**config.mk**
```make
export PLATFORM = asap7
export DESIGN_NAME = grng_stat_monitor_flat
export DESIGN_NICKNAME = d
export VERILOG_FILES = /design/src/rtl/grng_pkg.sv /design/src/rtl/grng_stat_monitor_if.sv /design/src/rtl/grng_moment_acc.sv /design/src/rtl/grng_stat_monitor.sv /design/src/flat_wrapper.sv
export SDC_FILE = /design/constraint.sdc
export NUM_CORES = 1
export LEC_CHECK = 0
export BUFFER_PORTS_ARGS = -buffer_cell BUFx2_ASAP7_75t_R
export CAP_MARGIN = 20
export CORE_MARGIN = 1
export CORE_UTILIZATION = 45
export CORNER = BC
export DETAILED_ROUTE_END_ITERATION = 7
export SLEW_MARGIN = 25
export SYNTH_ARGS = -nofsm -noshare
export SYNTH_HDL_FRONTEND = slang
export SYNTH_SLANG_ARGS = --single-unit
```
**constraint.sdc**
```tcl
# times in ps, capacitances in fF
create_clock -name clk -period 2090 [get_ports clk]
set_clock_uncertainty 5 [all_clocks]
set_input_delay 104.5 -clock clk [delete_from_list [all_inputs] [get_ports clk]]
set_output_delay 104.5 -clock clk [all_outputs]
set_load 10 [all_outputs]
```
**src/rtl/grng_pkg.sv**
```systemverilog
// Shared types and width helpers for the GRNG statistics monitor.
package grng_pkg;

    typedef enum logic [1:0] {
        IDLE  = 2'd0,
        ACCUM = 2'd1,
        HOLD  = 2'd2
    } mon_state_t;

    localparam int DROP_W = 16;

    // Signed sum width: one sample plus one bit per doubling of the window.
    function automatic int SUM_W(input int sw, input int lw);
        return sw + lw;
    endfunction

    // Sum-of-squares width: a full-width square plus one bit per doubling.
    function automatic int SQ_W(input int sw, input int lw);
        return 2 * sw + lw;
    endfunction

endpackage

```
**src/rtl/grng_stat_monitor_if.sv**
```systemverilog
// Sample stream, control and statistics readout bundle for grng_stat_monitor.
interface grng_stat_monitor_if
    import grng_pkg::*;
#(
    parameter int SAMPLE_W = 8,
    parameter int LOG2_WIN = 10
);
    logic                                  start;
    logic                                  continuous;
    logic [SAMPLE_W-1:0]                   sample;
    logic                                  sample_valid;
    logic                                  busy;
    logic                                  result_valid;
    logic                                  result_ready;
    logic [SUM_W(SAMPLE_W, LOG2_WIN)-1:0]  sum_out;
    logic [SQ_W(SAMPLE_W, LOG2_WIN)-1:0]   sumsq_out;
    logic [SAMPLE_W-1:0]                   min_out;
    logic [SAMPLE_W-1:0]                   max_out;
    logic [DROP_W-1:0]                     dropped_out;

    modport master (
        output start, continuous, sample, sample_valid, result_ready,
        input  busy, result_valid, sum_out, sumsq_out, min_out, max_out, dropped_out
    );

    modport slave (
        input  start, continuous, sample, sample_valid, result_ready,
        output busy, result_valid, sum_out, sumsq_out, min_out, max_out, dropped_out
    );

endinterface

```
**src/rtl/grng_moment_acc.sv**
```systemverilog
// Running sum, sum of squares, min and max over centred samples.
// The *Next_o outputs include the sample presented this cycle, so the
// owner can capture a finished window on the same edge that accepts
// its last sample.
module grng_moment_acc
    import grng_pkg::*;
#(
    parameter int SAMPLE_W = 8,
    parameter int LOG2_WIN = 10
) (
    input  logic                                        clk,
    input  logic                                        rst_n,
    input  logic                                        clear_i,
    input  logic                                        en_i,
    input  logic signed [SAMPLE_W-1:0]                  x_i,
    output logic signed [SUM_W(SAMPLE_W, LOG2_WIN)-1:0] sumNext_o,
    output logic        [SQ_W(SAMPLE_W, LOG2_WIN)-1:0]  sumsqNext_o,
    output logic signed [SAMPLE_W-1:0]                  minNext_o,
    output logic signed [SAMPLE_W-1:0]                  maxNext_o
);
    localparam int SUM_WL = SUM_W(SAMPLE_W, LOG2_WIN);
    localparam int SQ_WL  = SQ_W(SAMPLE_W, LOG2_WIN);
    localparam logic signed [SAMPLE_W-1:0] POS_MAX = {1'b0, {(SAMPLE_W-1){1'b1}}};
    localparam logic signed [SAMPLE_W-1:0] NEG_MAX = {1'b1, {(SAMPLE_W-1){1'b0}}};

    logic signed [SUM_WL-1:0]     sum_q, sum_d;
    logic        [SQ_WL-1:0]      sumsq_q, sumsq_d;
    logic signed [SAMPLE_W-1:0]   min_q, min_d;
    logic signed [SAMPLE_W-1:0]   max_q, max_d;
    logic signed [2*SAMPLE_W-1:0] square;

    // Next moments: clear seeds min/max with the opposite extremes, enable folds in x.
    always_comb begin
        square  = x_i * x_i;
        sum_d   = sum_q;
        sumsq_d = sumsq_q;
        min_d   = min_q;
        max_d   = max_q;
        if (clear_i) begin
            sum_d   = '0;
            sumsq_d = '0;
            min_d   = POS_MAX;
            max_d   = NEG_MAX;
        end else if (en_i) begin
            sum_d   = sum_q + {{LOG2_WIN{x_i[SAMPLE_W-1]}}, x_i};
            sumsq_d = sumsq_q + {{LOG2_WIN{1'b0}}, square};
            if (x_i < min_q) min_d = x_i;
            if (x_i > max_q) max_d = x_i;
        end
    end

    // Accumulator registers, zeroed by reset.
    always_ff @(posedge clk) begin
        if (!rst_n) begin
            sum_q   <= '0;
            sumsq_q <= '0;
            min_q   <= '0;
            max_q   <= '0;
        end else begin
            sum_q   <= sum_d;
            sumsq_q <= sumsq_d;
            min_q   <= min_d;
            max_q   <= max_d;
        end
    end

    assign sumNext_o   = sum_d;
    assign sumsqNext_o = sumsq_d;
    assign minNext_o   = min_d;
    assign maxNext_o   = max_d;

endmodule

```
**src/rtl/grng_stat_monitor.sv**
```systemverilog
// Window statistics checker for the GRNG sample stream with a valid/ready readout.
module grng_stat_monitor
    import grng_pkg::*;
#(
    parameter int SAMPLE_W      = 8,
    parameter int LOG2_WIN      = 10,
    parameter int OFFSET_BINARY = 1
) (
    input  logic          clk,
    input  logic          rst_n,
    grng_stat_monitor_if.slave mon
);
    localparam int SUM_WL = SUM_W(SAMPLE_W, LOG2_WIN);
    localparam int SQ_WL  = SQ_W(SAMPLE_W, LOG2_WIN);
    localparam logic [DROP_W-1:0] DROP_ONE = {{(DROP_W-1){1'b0}}, 1'b1};

    mon_state_t state_q, state_d;

    logic                       busy, resultValid, accEn, accClear, windowEnd;
    logic signed [SAMPLE_W-1:0] x;

    logic [LOG2_WIN-1:0] cnt_q, cnt_d;
    logic [DROP_W-1:0]   dropCount_q, dropCount_d;

    logic signed [SUM_WL-1:0]   sumNext;
    logic        [SQ_WL-1:0]    sumsqNext;
    logic signed [SAMPLE_W-1:0] minNext, maxNext;

    logic [SUM_WL-1:0]   sumOut_q, sumOut_d;
    logic [SQ_WL-1:0]    sumsqOut_q, sumsqOut_d;
    logic [SAMPLE_W-1:0] minOut_q, minOut_d;
    logic [SAMPLE_W-1:0] maxOut_q, maxOut_d;
    logic [DROP_W-1:0]   droppedOut_q, droppedOut_d;

    // Centre the sample: flipping the MSB subtracts half-scale from offset-binary.
    always_comb begin
        if (OFFSET_BINARY != 0) x = {~mon.sample[SAMPLE_W-1], mon.sample[SAMPLE_W-2:0]};
        else                    x = mon.sample;
    end

    // State register.
    always_ff @(posedge clk) begin
        if (!rst_n) state_q <= IDLE;
        else        state_q <= state_d;
    end

    // Next state: start only matters in IDLE, ready only in HOLD.
    always_comb begin
        state_d = state_q;
        case (state_q)
            IDLE:    if (mon.start) state_d = ACCUM;
            ACCUM:   if (windowEnd) state_d = HOLD;
            HOLD:    if (mon.result_ready) state_d = mon.continuous ? ACCUM : IDLE;
            default: state_d = IDLE;
        endcase
    end

    // Control outputs decoded from the current state.
    always_comb begin
        busy        = (state_q == ACCUM);
        resultValid = (state_q == HOLD);
        accEn       = busy && mon.sample_valid;
        windowEnd   = accEn && (cnt_q == '1);
        accClear    = ((state_q == IDLE) && mon.start) ||
                      ((state_q == HOLD) && mon.result_ready);
    end

    grng_moment_acc #(
        .SAMPLE_W (SAMPLE_W),
        .LOG2_WIN (LOG2_WIN)
    ) u_acc (
        .clk         (clk),
        .rst_n       (rst_n),
        .clear_i     (accClear),
        .en_i        (accEn),
        .x_i         (x),
        .sumNext_o   (sumNext),
        .sumsqNext_o (sumsqNext),
        .minNext_o   (minNext),
        .maxNext_o   (maxNext)
    );

    // Counter, saturating drop count and report capture; the drop count restarts
    // when a report is captured so HOLD-phase drops land in the following report.
    always_comb begin
        cnt_d        = cnt_q;
        dropCount_d  = dropCount_q;
        sumOut_d     = sumOut_q;
        sumsqOut_d   = sumsqOut_q;
        minOut_d     = minOut_q;
        maxOut_d     = maxOut_q;
        droppedOut_d = droppedOut_q;
        if (accClear)   cnt_d = '0;
        else if (accEn) cnt_d = cnt_q + 1'b1;
        if (windowEnd) begin
            dropCount_d  = '0;
            sumOut_d     = sumNext;
            sumsqOut_d   = sumsqNext;
            minOut_d     = minNext;
            maxOut_d     = maxNext;
            droppedOut_d = dropCount_q;
        end else if (!busy && mon.sample_valid && (dropCount_q != '1)) begin
            dropCount_d = dropCount_q + DROP_ONE;
        end
    end

    // Counter, drop count and report registers.
    always_ff @(posedge clk) begin
        if (!rst_n) begin
            cnt_q        <= '0;
            dropCount_q  <= '0;
            sumOut_q     <= '0;
            sumsqOut_q   <= '0;
            minOut_q     <= '0;
            maxOut_q     <= '0;
            droppedOut_q <= '0;
        end else begin
            cnt_q        <= cnt_d;
            dropCount_q  <= dropCount_d;
            sumOut_q     <= sumOut_d;
            sumsqOut_q   <= sumsqOut_d;
            minOut_q     <= minOut_d;
            maxOut_q     <= maxOut_d;
            droppedOut_q <= droppedOut_d;
        end
    end

    assign mon.busy         = busy;
    assign mon.result_valid = resultValid;
    assign mon.sum_out      = sumOut_q;
    assign mon.sumsq_out    = sumsqOut_q;
    assign mon.min_out      = minOut_q;
    assign mon.max_out      = maxOut_q;
    assign mon.dropped_out  = droppedOut_q;

endmodule

```
**src/flat_wrapper.sv**
```systemverilog
// flat-port wrapper written by rule: the top's interface ports become plain ports
module grng_stat_monitor_flat import grng_pkg::*;
#(
    parameter int SAMPLE_W      = 8,
    parameter int LOG2_WIN      = 10,
    parameter int OFFSET_BINARY = 1
)
  (clk, rst_n, mon_start, mon_continuous, mon_sample, mon_sample_valid, mon_result_ready, mon_busy, mon_result_valid, mon_sum_out, mon_sumsq_out, mon_min_out, mon_max_out, mon_dropped_out);
  grng_stat_monitor_if #(.SAMPLE_W(SAMPLE_W), .LOG2_WIN(LOG2_WIN)) mon_i ();
  input  logic clk;
  input  logic rst_n;
  input wire logic [$bits(mon_i.start)-1:0] mon_start;
  input wire logic [$bits(mon_i.continuous)-1:0] mon_continuous;
  input wire logic [$bits(mon_i.sample)-1:0] mon_sample;
  input wire logic [$bits(mon_i.sample_valid)-1:0] mon_sample_valid;
  input wire logic [$bits(mon_i.result_ready)-1:0] mon_result_ready;
  output wire logic [$bits(mon_i.busy)-1:0] mon_busy;
  output wire logic [$bits(mon_i.result_valid)-1:0] mon_result_valid;
  output wire logic [$bits(mon_i.sum_out)-1:0] mon_sum_out;
  output wire logic [$bits(mon_i.sumsq_out)-1:0] mon_sumsq_out;
  output wire logic [$bits(mon_i.min_out)-1:0] mon_min_out;
  output wire logic [$bits(mon_i.max_out)-1:0] mon_max_out;
  output wire logic [$bits(mon_i.dropped_out)-1:0] mon_dropped_out;
  assign mon_i.start = mon_start;
  assign mon_i.continuous = mon_continuous;
  assign mon_i.sample = mon_sample;
  assign mon_i.sample_valid = mon_sample_valid;
  assign mon_i.result_ready = mon_result_ready;
  assign mon_busy = mon_i.busy;
  assign mon_result_valid = mon_i.result_valid;
  assign mon_sum_out = mon_i.sum_out;
  assign mon_sumsq_out = mon_i.sumsq_out;
  assign mon_min_out = mon_i.min_out;
  assign mon_max_out = mon_i.max_out;
  assign mon_dropped_out = mon_i.dropped_out;
  grng_stat_monitor #(.SAMPLE_W(SAMPLE_W), .LOG2_WIN(LOG2_WIN), .OFFSET_BINARY(OFFSET_BINARY)) u_core (.clk(clk), .rst_n(rst_n), .mon(mon_i));
endmodule
```
# Word-level counts from Yosys, hierarchy flattened
# Cells that the tools add are included.
# W data, S select, Z words.
word_totals:
  wordCells: 55
  out_inout_bits: 78
  input_bits: 14
  ff_bits: 164
op_classes:
  n_addsub: 4
  n_mux: 15
  n_lt_le_gt_ge: 2
  multipliers: 1
  reduce_logical: 12
  bitwise: 2
  eq_ne: 7
ops:
  columns: ["op", "count"]
  rows:
  - ["$mux W26", 2]
  - ["$mux W8", 6]
  - ["$mux W18", 2]
  - ["$add A26 B16 Y26", 1]
  - ["$add A18 B18 Y18", 1]
  - ["$add A16 B1 Y16 const B", 1]
  - ["$mul A8 B8 Y16", 1]
  - ["$ne A16 B16 Y1 const B", 1]
  - ["$add A10 B1 Y10 const B", 1]
  - ["$eq A10 B10 Y1 const B", 1]
  - ["$gt A8 B8 Y1", 1]
  - ["$lt A8 B8 Y1", 1]
  - ["$logic_and A1 B1 Y1", 6]
  - ["$mux W2", 3]
  - ["$ne A2 B2 Y1 const B", 3]
  - ["$pmux W2 S3", 1]
  - ["$reduce_or A2 Y1", 2]
  - ["$reduce_and A3 Y1", 1]
  - ["$eq A2 B1 Y1 const B", 1]
  - ["$eq A2 B2 Y1 const B", 1]
  - ["$logic_not A2 Y1", 1]
  - ["$not A1 Y1", 2]
  - ["$logic_not A1 Y1", 1]
  - ["$logic_or A1 B1 Y1", 1]
  - ["$mux W1", 1]

# Depth between registers and ports, before layout
# Gate-level depths: netlist of run 1.
logic_depth:
  depth_word: 5
  mapped_depth: 25
  mapped_depth_nobuf: 23

# Hierarchy
# From an unflattened synthesis of run 1, not the netlist that was laid out.
unflattened:
  hier_cells: 1306
  area_unflattened_um2: 162.392
modules_own_cells:
  columns: ["mod", "seq_area_each_um2", "area_per_inst_um2", "cells_per_inst", "instances"]
  rows:
  - ["grng_moment_acc", 17.496, 94.916, 795, 1]
  - ["grng_stat_monitor", 30.326, 67.476, 511, 1]

# Worst setup path before layout of run 1
# OpenSTA, ideal clock, no wires.
synth_timing:
  path_type: "in2reg"
  startpoint: "input port mon_sample[7]"
  endpoint: "register u_core.sumsqOut_q[20], in the netlist u_core.mon.sumsq_out[20]"
  setup_slack_ps: 1310.0
  arrival_time_ps: 759.8
  required_time_ps: 2069.8
  path_stages: 22
  setup_ps: 15.2
  path_buffers: 4
  path_cell_list: "BUFx2 > BUFx2 > BUFx2 > BUFx2 > NOR2x1 > FAx1 > FAx1 > FAx1 > INVx1 > FAx1 > INVx1 > FAx1 > MAJx2 > MAJx2 > AO22x1 > AOI22x1 > AO21x2 > AO221x2 > AND4x2 > XNOR2x1 > AND2x4 > OA22x2"
synth_between:
  elab_chain_len: 5
synth_lines:
  columns: ["item", "line_no", "rtl"]
  rows:
  - ["start: declaration", "flat_wrapper.sv:14", "input wire logic [$bits(mon_i.sample)-1:0] mon_sample;"]
  - ["$not A1 Y1", "grng_stat_monitor.sv:37", "if (OFFSET_BINARY != 0) x = {~mon.sample[SAMPLE_W-1], mon.sample[SAMPLE_W-2:0]};"]
  - ["$mul A8 B8 Y16", "grng_moment_acc.sv:34", "square = x_i * x_i;"]
  - ["$add A26 B16 Y26", "grng_moment_acc.sv:46", "sumsq_d = sumsq_q + {{LOG2_WIN{1'b0}}, square};"]
  - ["$mux W26", "grng_moment_acc.sv:44", "end else if (en_i) begin"]
  - ["$mux W26", "grng_moment_acc.sv:39", "if (clear_i) begin"]
  - ["end signal: assignment", "grng_stat_monitor.sv:121", "sumsqOut_q <= sumsqOut_d;"]
  - ["end: declaration", "grng_stat_monitor.sv:30", "logic [SQ_WL-1:0] sumsqOut_q, sumsqOut_d;"]
# No other way between the ends.
# A chain may end at the register's enable or synchronous reset.

# Final worst setup path of run 1
# Ends and elaborated chain as after synthesis.

==> impl_metrics.json, run 1 <==
{
  "cp.arrival_ps": 786,
  "fin_crit_sh_pct": 35.4,
  "fin_nets": 1171,
  "wl_mm": 2.55,
  "drt-wirelength-per-cell_um": 2.01,
  "ys_types": 51,
  "status": "finished clean",
  "peakVddDrop_mv": 0.873,
  "synth-adder-area-share_pct": 7.89,
  "required_ps": 2136,
  "p_comb_share_pct": 38.0,
  "layout-drive-gt1-share_pct": 41.3,
  "grt_usage_pct": 8.10,
  "fp.dieW_um": 19.8,
  "via_per_inst": 7.08,
  "gp_congestion": 0.529,
  "critPathKind": "in -> reg",
  "hold_violations": 0,
  "port_buffers": 91,
  "start_util_pct": 45.8,
  "postCtsResizedCells": 0,
  "cts_tree": "done",
  "nFillCells": 1604,
  "core_area_um2": 312,
  "dr.first_iter.drc_count": 215,
  "route.detailed.drc": 0,
  "cts.sink_count": 164,
  "postLayoutCoreUtil_pct": 49.2,
  "rsz0062_at_grt": "false",
  "power_density_nw_per_um2": 2650,
  "area_growth_pct": 7.34,
  "postRouteAntennaNets": 0,
  "worst_pin_slew_ps": 186,
  "die-area_um2": 393,
  "drv_cap": 0,
  "power_switching_uw": 133,
  "hpwl_mm": 1.79,
  "synth_comb_area_leader": "simple AND/OR/NAND/NOR gates",
  "vias": 8957,
  "pwr-share-seq_pct": 30.7,
  "synthArstFlopShare_pct": 0,
  "start_kind": "input pin",
  "mappedNetlistArea_um2": 143,
  "crit_path_end_kind": "flip-flop",
  "h-tree-depth": 4,
  "first_pass_iters": 6,
  "grt_pass1_vias": 8329,
  "p_leak_nw": 105,
  "p_int_uw": 273,
  "antenna_cells": 0,
  "min_period_ps": 740,
  "grt_max_degree": 69,
  "setup_viol": 0,
  "synth_compound_area_share_pct": 20.8,
  "synth-seq-cells": 164,
  "critical_path.max_fanout": 35,
  "yosys_most_used_dff": "DFFHQNx1",
  "gr-total-overflow": 0,
  "clockPowerShare_pct": 31.3,
  "die_h_um": 19.8,
  "tns_ps": 0,
  "synth_simple_gate_area_share_pct": 21.1,
  "insertion_delay_ps": 69,
  "path_clk_slew_ps": 13,
  "ios": 92,
  "fmax_mhz": 1350,
  "grt_pass1_wl_mm": 4.11,
  "syn_nets": 1147,
  "synth_xor_area_share_pct": 7.09,
  "yosysSeqAreaShare_pct": 33.5,
  "avgSynthCellArea_um2": 0.130,
  "clk_path_buf_depth": 2,
  "slew_headroom_pct": 41.7,
  "hp-class": "reg -> reg",
  "clockRootBuffer": "BUFx4",
  "netSwitchingFraction_pct": 32.8,
  "cts_made_buffers": 17,
  "slew_violations": 0,
  "cts_hold_buf": 0,
  "syn_inst": 1099,
  "cts_setup_buffers": 0,
  "yosysWarningCount": 1,
  "num_rows": 65
}
-- state kept, by name (all words and copies together) (netlist names) --
| register | count |
|---|---|
| u_core.u_acc.max_q | 8 |
| u_core.cnt_q | 10 |
| u_core.dropCount_q | 16 |
| u_core.mon.max_out | 8 |
| u_core.mon.sum_out | 18 |
| u_core.mon.sumsq_out | 26 |
| u_core.u_acc.min_q | 8 |
| u_core.mon.min_out | 8 |
| u_core.state_q | 2 |
| u_core.u_acc.sumsq_q | 26 |
| u_core.u_acc.sum_q | 18 |
| u_core.mon.dropped_out | 16 |
-- kinds of logic (layout without fill, tap and decap cells) --
family,count (synthesis),in the layout
flip-flops,164,164
XOR/XNOR,63,63
AND/OR/NAND/NOR,319,319
AO/OA/AOI/OAI,238,238
adder cells (fa/ha/maj),67,67
buffers and inverters,248,284
-- placed cells by master (no fill, tap or decap), drive strengths merged, types with 2 or more instances in the layout --
cell	instances
AND2	58
AND3	45
AND4	12
AND5	2
AO21	33
AO22	5
AO221	6
AO31	6
AO32	6
AOI21	12
AOI211	5
BUF	116
CKINVDC	2
DFFHQN	164
FA	34
INV	166
MAJ	33
NAND2	88
NAND3	12
NOR2	21
NOR3	5
OA21	35
OA211	54
OA22	46
OA31	4
OAI21	18
OAI22	2
OR2	34
OR3	28
OR4	10
OR5	4
XNOR2	38
XOR2	25
-- power groups by stage --
stage,Combinational [mW],Clock [mW],Sequential [mW]
after detailed placement,0.155,0,0.129
final,0.154,0.127,0.125
after global routing,0.161,0.133,0.125
after global placement,0.155,0,0.129
after floorplan,0.151,0,0.128
after CTS,0.155,0.129,0.125
-- synthesized netlist by cell type, types with 2 or more instances --
cell | instances | area (µm²)
OR5x1 | 4 | 0.467
AO221x1 | 5 | 0.729
XNOR2x2 | 37 | 5.93
AO22x1 | 5 | 0.656
INVx1 | 159 | 6.95
OR2x2 | 33 | 2.89
FAx1 | 34 | 6.94
OR3x1 | 28 | 2.45
AO32x1 | 6 | 0.700
NOR2x1 | 21 | 1.84
OAI22x1 | 2 | 0.292
AND2x4 | 2 | 0.292
AND3x1 | 42 | 3.67
AND5x1 | 2 | 0.233
OA211x2 | 54 | 6.30
OAI21x1 | 18 | 2.10
OR4x1 | 10 | 1.02
OA22x2 | 46 | 6.71
NAND3x1 | 11 | 1.76
OA21x2 | 35 | 3.57
BUFx3 | 5 | 0.437
BUFx6f | 3 | 0.437
AOI21x1 | 12 | 1.40
XOR2x2 | 25 | 4.01
BUFx2 | 79 | 5.76
AND2x2 | 56 | 4.90
MAJx2 | 33 | 4.33
NOR3x1 | 5 | 0.802
AND3x2 | 2 | 0.204
AO21x1 | 32 | 2.80
DFFHQNx1 | 164 | 47.8
AOI211x1 | 5 | 0.875
AND4x1 | 11 | 1.12
AO31x2 | 6 | 1.40
OA31x2 | 4 | 0.875
NAND2x1 | 88 | 7.70
-- through the flow --
stage	instances	setup slack (ps)	instance area (µm²)	total power, mW	hold slack [ps]
after floorplan	1099	1310	143	0.279	33.1
after global placement	1234	1299	147	0.284	35.3
after detailed placement	1234	1288	147	0.284	35.1
after CTS	1265	1358	153	0.409	35.6
after global routing	1265	1326	153	0.419	36.7
final	1265	1350	153	0.407	35.2
-- cell type report --
class	count	area [µm²]	share of cell area [%]
tap	130	3.79	2.47
multi-input combinational	687	81.2	53.0
timing repair buffer	93	6.81	4.44
clock inverter	8	1.25	0.818
sequential	164	47.8	31.2
clock buffer	23	5.38	3.51
inverter	160	7.01	4.58
-- final timing paths --
path	to	start	depth (start not counted)	slack, ps
max reg2reg	u_core.dropCount_q[0]	u_core.state_q[0]	10	1561
max	u_core.mon.sumsq_out[20]	mon_sample[7]	19	1350
min reg2reg	u_core.dropCount_q[15]	u_core.dropCount_q[15]	1	35
min	u_core.dropCount_q[15]	u_core.dropCount_q[15]	1	35
-- critical path, cell delays in order --
cell	delay (ps)
BUFx2	52
NOR2x1	32
FAx1	56
FAx1	58
FAx1	33
INVx1	15
FAx1	52
INVx1	26
FAx1	97
MAJx2	36
MAJx2	24
AO22x1	22
AOI22x1	18
AO21x2	23
AO221x2	32
AND4x2	34
XNOR2x1	18
AND2x4	17
OA22x2	16
-- per-layer routing --
metal / part of all wire (%) / up-vias / global-route usage, % / wire length [µm]
M7: 0 / - / 0 / 0
M6: 0 / 0 / 0 / 0
M3: 47 / 290 / 15.5 / 1190
M4: 6.4 / 63 / 2.47 / 162
M2: 44 / 4981 / 19.5 / 1120
M1: - / 3623 / - / -
M5: 3.0 / 0 / 2.22 / 76
Power figures use the tool's default switching activity.
==> run 2, diff against run 1 <==
--- a/config.mk
+++ b/config.mk
@@ -11,6 +11,7 @@
 export CORE_UTILIZATION = 45
 export CORNER = BC
 export DETAILED_ROUTE_END_ITERATION = 7
+export PLACE_DENSITY = 0.67
 export SLEW_MARGIN = 25
 export SYNTH_ARGS = -nofsm -noshare
 export SYNTH_HDL_FRONTEND = slang
==> constraint.sdc (replaced) <==
# times in ps, capacitances in fF
create_clock -name clk -period 650 [get_ports clk]
set_clock_uncertainty 5 [all_clocks]
set_input_delay 32.5 -clock clk [delete_from_list [all_inputs] [get_ports clk]]
set_output_delay 32.5 -clock clk [all_outputs]
set_load 10 [all_outputs]
==> impl_metrics.json, run 2 (same netlist as run 1, synthesis figures left out) <==
{
  "rsz0062_at_grt": "false",
  "wl_mm": 2.54,
  "gp_congestion": 0.542,
  "path_buf_inv": 3,
  "gr-total-overflow": 0,
  "grt_usage_pct": 8.04,
  "critPathMaxStageDelay_ps": 90,
  "hpwl_mm": 1.82,
  "rr_startpoint": "u_core.u_acc.sumsq_q[0]",
  "status": "finished clean",
  "netSwitchingFraction_pct": 33.7,
  "antenna_cells": 0,
  "route.detailed.drc": 0,
  "cp_common_cell": "FAx1",
  "cts_tree": "done",
  "clockRootBuffer": "BUFx4",
  "cp.arrival_ps": 637,
  "grt_pass1_wl_mm": 4.12,
  "p_leak_nw": 106,
  "power_density_nw_per_um2": 8330,
  "layout-drive-gt1-share_pct": 42.7,
  "power_switching_uw": 436,
  "cpLargestDelayFamily": "adder cells",
  "clockPowerShare_pct": 29.8,
  "slew_violations": 0,
  "drt-wirelength-per-cell_um": 1.97,
  "grt_max_degree": 69,
  "crit_path_end_kind": "flip-flop",
  "first_pass_iters": 4,
  "fp.dieW_um": 19.8,
  "final_common_cell": "DFFHQNx1",
  "ios": 92,
  "insertion_delay_ps": 65,
  "nFillCells": 1535,
  "port_buffers": 91,
  "peakVddDrop_mv": 2.88,
  "postLayoutCoreUtil_pct": 49.9,
  "start_util_pct": 45.8,
  "grt_pass1_vias": 8577,
  "hold_depth": 5,
  "fin_crit_sh_pct": 91.0,
  "die-area_um2": 393,
  "hold_violations": 0,
  "vias": 9251,
  "fin_nets": 1194,
  "slew_headroom_pct": 38.6,
  "h-tree-depth": 4,
  "p_int_uw": 859,
  "p_comb_share_pct": 39.2,
  "die_h_um": 19.8,
  "start_kind": "input pin",
  "path_cells": "BUFx2 -> AND2x2 -> FAx1 -> FAx1 -> FAx1 -> INVx1 -> FAx1 -> INVx1 -> FAx1 -> MAJx2 -> MAJx2 -> AO22x2 -> AOI22x1 -> AO21x2 -> AO221x2 -> AND4x2 -> XNOR2x1 -> AND2x4 -> OA22x2",
  "pwr-share-seq_pct": 31.0,
  "cpMaxStageDelayCell": "FAx1",
  "via_per_inst": 7.18,
  "critPathLaunch": "mon_sample[5]",
  "whs_ps": 7.92,
  "cts_made_buffers": 17,
  "hold_start": "mon_result_ready",
  "hp-class": "in -> reg",
  "m2Wirelength_mm": 1.07,
  "drv_cap": 0,
  "cts.sink_count": 164,
  "path_clk_slew_ps": 13,
  "reg2reg_depth": 21,
  "route.m4.wl_um": 174,
  "dr.first_iter.drc_count": 300,
  "core_area_um2": 312,
  "routed-wl-m3_mm": 1.23,
  "min_period_ps": 592,
  "num_rows": 65,
  "critical_path_depth": 19,
  "postRouteAntennaNets": 0,
  "fmax_mhz": 1690,
  "tns_ps": 0,
  "clk_path_buf_depth": 2,
  "critPathKind": "in -> reg",
  "required_ps": 695,
  "critical_path.max_fanout": 9,
  "setup_viol": 0,
  "worst_pin_slew_ps": 196,
  "area_growth_pct": 8.85,
  "layout_common_cells": "DFFHQNx1, INVx1, BUFx2"
}
## run 2: cell count changes in the layout (fill, tap and decap cells not counted), moves of 2 or more
cell    change
BUFx2       +7
BUFx3      +15
NOR2x1      -2
INVx5       -2
NOR2x2      +2
BUFx6f      +2
## run 2: area by class of cell
type	count	area, µm²	share of cell area [%]
repair buffers	116	8.85	5.69
inverters	160	7.01	4.51
well taps	130	3.79	2.44
multi-input cells	687	81.3	52.3
flip-flops and latches	164	47.8	30.8
clock inverters	8	1.72	1.11
clock buffers	23	4.90	3.15
## run 2: worst register-to-register path, stage by stage, from the launching register on
cell	delay (ps)
DFFHQNx1	46
OR3x1	28
FAx1	16
INVx1	12
FAx1	22
FAx1	19
INVx1	13
FAx1	19
INVx1	15
FAx1	29
INVx1	18
FAx1	24
MAJx2	29
MAJx2	24
AO22x2	21
AOI22x1	17
AO21x2	22
AO221x2	32
AND4x2	36
XNOR2x1	18
AND2x4	16
OA22x2	16
## run 2: final timing paths
path                         endpoint  slack (ps)
min                 u_core.state_q[1]           8
max          u_core.mon.sumsq_out[20]          58
max reg2reg  u_core.mon.sumsq_out[20]         144
min reg2reg    u_core.dropCount_q[15]          35
## run 2: metrics by stage
stage / total power, mW / std cells / setup WS, ps / area, µm²
2_1_floorplan: 0.897 / 1099 / 1.15 / 143
3_3_place_gp: 0.917 / 1251 / -1.15 / 148
3_5_place_dp: 0.919 / 1251 / -7.00 / 148
4_1_cts: 1.30 / 1288 / 60.3 / 155
5_1_grt: 1.33 / 1288 / 35.5 / 155
6_report: 1.29 / 1288 / 58.2 / 155
## run 2: power groups by stage
stage	registers [mW]	logic, mW	clock network, mW
2_1_floorplan	0.411	0.486	0
3_3_place_gp	0.414	0.502	0
3_5_place_dp	0.414	0.505	0
4_1_cts	0.402	0.507	0.389
5_1_grt	0.402	0.530	0.402
6_report	0.402	0.507	0.386
## run 2: per-layer routing
metal  global-route usage [%]  share of wire, %
M7                          0                 0
M6                          0                 0
M5                       1.85               2.7
M4                       2.18               6.8
M3                       16.1                48
M2                       19.0                42
## run 2: what timing repair did
action | 4_1_cts | 5_1_grt
hold buffers | 6 | 0
endpoints found under the hold margin | 3 | 0
setup buffers | 0 | 0
resized for setup | 0 | 0
==> run 3, diff against run 2 <==
--- a/config.mk
+++ b/config.mk
@@ -7,7 +7,7 @@
 export LEC_CHECK = 0
 export BUFFER_PORTS_ARGS = -buffer_cell BUFx2_ASAP7_75t_R
 export CAP_MARGIN = 20
-export CORE_MARGIN = 1
+export CORE_MARGIN = 2
 export CORE_UTILIZATION = 45
 export CORNER = BC
 export DETAILED_ROUTE_END_ITERATION = 7
==> impl_metrics.json, run 3 (same netlist as run 1, synthesis figures left out) <==
{
  "via_per_inst": 7.13,
  "insertion_delay_ps": 64,
  "dpl-instance-area_um2": 148,
  "final_common_cell": "DFFHQNx1",
  "final_area_um2": 156,
  "fmax_mhz": 1680,
  "routed-wl-m3_mm": 1.28,
  "fp.dieW_um": 21.8,
  "critical_path.max_fanout": 9,
  "cts.sink_count": 164,
  "fin_cells": 1288,
  "fin_nets": 1193,
  "path_clk_slew_ps": 14,
  "die-area_um2": 476,
  "vias": 9186,
  "area_growth_pct": 9.10,
  "dr.first_iter.drc_count": 264,
  "antenna_cells": 0,
  "dpl.cell_count": 1250,
  "cts_made_buffers": 17,
  "setup_ws_ps": 54.1,
  "setup_viol": 0,
  "crit_path_end_kind": "flip-flop",
  "route.detailed.drc": 0,
  "start_kind": "input pin",
  "fin_crit_sh_pct": 91.7,
  "clockRootBuffer": "BUFx4",
  "power_density_nw_per_um2": 8350,
  "hp-class": "in -> reg",
  "path_cells": "BUFx2 -> AND2x2 -> FAx1 -> FAx1 -> FAx1 -> INVx1 -> FAx1 -> INVx1 -> FAx1 -> MAJx2 -> MAJx2 -> AO22x2 -> AOI22x1 -> AO21x2 -> AO221x2 -> AND4x2 -> XNOR2x1 -> AND2x4 -> OA22x2",
  "start_util_pct": 45.9,
  "postCtsResizedCells": 0,
  "gr-total-overflow": 0,
  "whs_ps": 7.70,
  "grt_max_degree": 69,
  "ios": 92,
  "dpl_worst_slack_ps": -10.2,
  "worst_pin_slew_ps": 207,
  "grt_pass1_vias": 8339,
  "core_area_um2": 311,
  "wl_mm": 2.65,
  "cp_common_cell": "FAx1",
  "rsz0062_at_grt": "false",
  "critPathKind": "in -> reg",
  "drv_cap": 0,
  "p_leak_nw": 106,
  "hpwl_mm": 1.93,
  "drt-wirelength-per-cell_um": 2.06,
  "gp_congestion": 0.548,
  "hold_violations": 0,
  "slew_violations": 0,
  "postRouteAntennaNets": 0,
  "critPathMaxStageDelay_ps": 90,
  "clk_path_buf_depth": 2,
  "num_rows": 65,
  "status": "finished clean",
  "first_pass_iters": 3,
  "layout-drive-gt1-share_pct": 42.7,
  "cts_tree": "done",
  "layout_common_cells": "DFFHQNx1, INVx1, BUFx2",
  "slew_headroom_pct": 35.2,
  "peakVddDrop_mv": 2.84,
  "grt_pass1_wl_mm": 4.24,
  "die_h_um": 21.8,
  "min_period_ps": 596,
  "required_ps": 695,
  "grt_usage_pct": 6.71,
  "port_buffers": 91,
  "cp.arrival_ps": 641,
  "cpMaxStageDelayCell": "FAx1",
  "h-tree-depth": 4,
  "m2Wirelength_mm": 1.10,
  "route.m4.wl_um": 206
}
## run 3: cell types whose count changed in the layout (fill, tap and decap cells not counted), sizes merged
cell     change
CKINVDC      +1
INV          +1
BUF          -2
## run 3: stage by stage
stage / util (%) / TNS [ps] / power (mW)
floorplan: - / 0 / 0.897
global placement: 47.7 / -14.6 / 0.915
detailed placement: 47.7 / -51.3 / 0.917
CTS: 50.1 / 0 / 1.31
global route: 50.1 / 0 / 1.34
finish: 50.1 / 0 / 1.30
## run 3: repair_timing
| action | in CTS | in global routing |
|---|---|---|
| setup buffers | 0 | 0 |
| hold buffers | 6 | 0 |
| hold endpoints to repair | 3 | 0 |
| endpoints found under the setup margin | 0 | 0 |
## run 3: worst max-delay path, delay by kind of cell
family / cells / cell delay, ps
fa+ha+maj: 7 / 341
buf+inv: 3 / 60
compound gates: 5 / 106
xor+xnor: 1 / 18
simple gates: 3 / 76
## run 3: path summary, 6_finish.rpt
kind	end	from	cells after the start	slack [ps]
worst max-delay path	u_core.mon.sumsq_out[20]	mon_sample[3]	19	54
worst min-delay path	u_core.state_q[1]	mon_result_ready	5	8
worst max register to register	u_core.mon.sumsq_out[20]	u_core.u_acc.sumsq_q[0]	21	146
worst min register to register	u_core.dropCount_q[15]	u_core.dropCount_q[15]	1	36
## run 3: report_power, final
part / switching, mW / internal, mW
registers: 0.00944 / 0.392
clock network: 0.171 / 0.224
logic: 0.261 / 0.244
total: 0.441 / 0.860
## run 3: layout make-up
cell class                      instances  area [µm²]
Fill cell                            1517         155
Multi-Input combinational cell        687        81.3
Sequential cell                       164        47.8
Timing Repair Buffer                  115        8.82
Inverter                              160        7.01
Clock buffer                           22        4.83
Tap cell                              130        3.79
Clock inverter                         10        2.17
## run 3: metal layers
metal  vias to the layer above  global-route usage [%]  part of all wire [%]
M1                        3668                       -                     -
M2                        5061                    15.6                    41
M3                         395                    13.1                    48
M4                          62                    2.29                   7.8
M5                           0                    1.60                   2.5
M6                           0                       0                     0
M7                           -                       0                     0
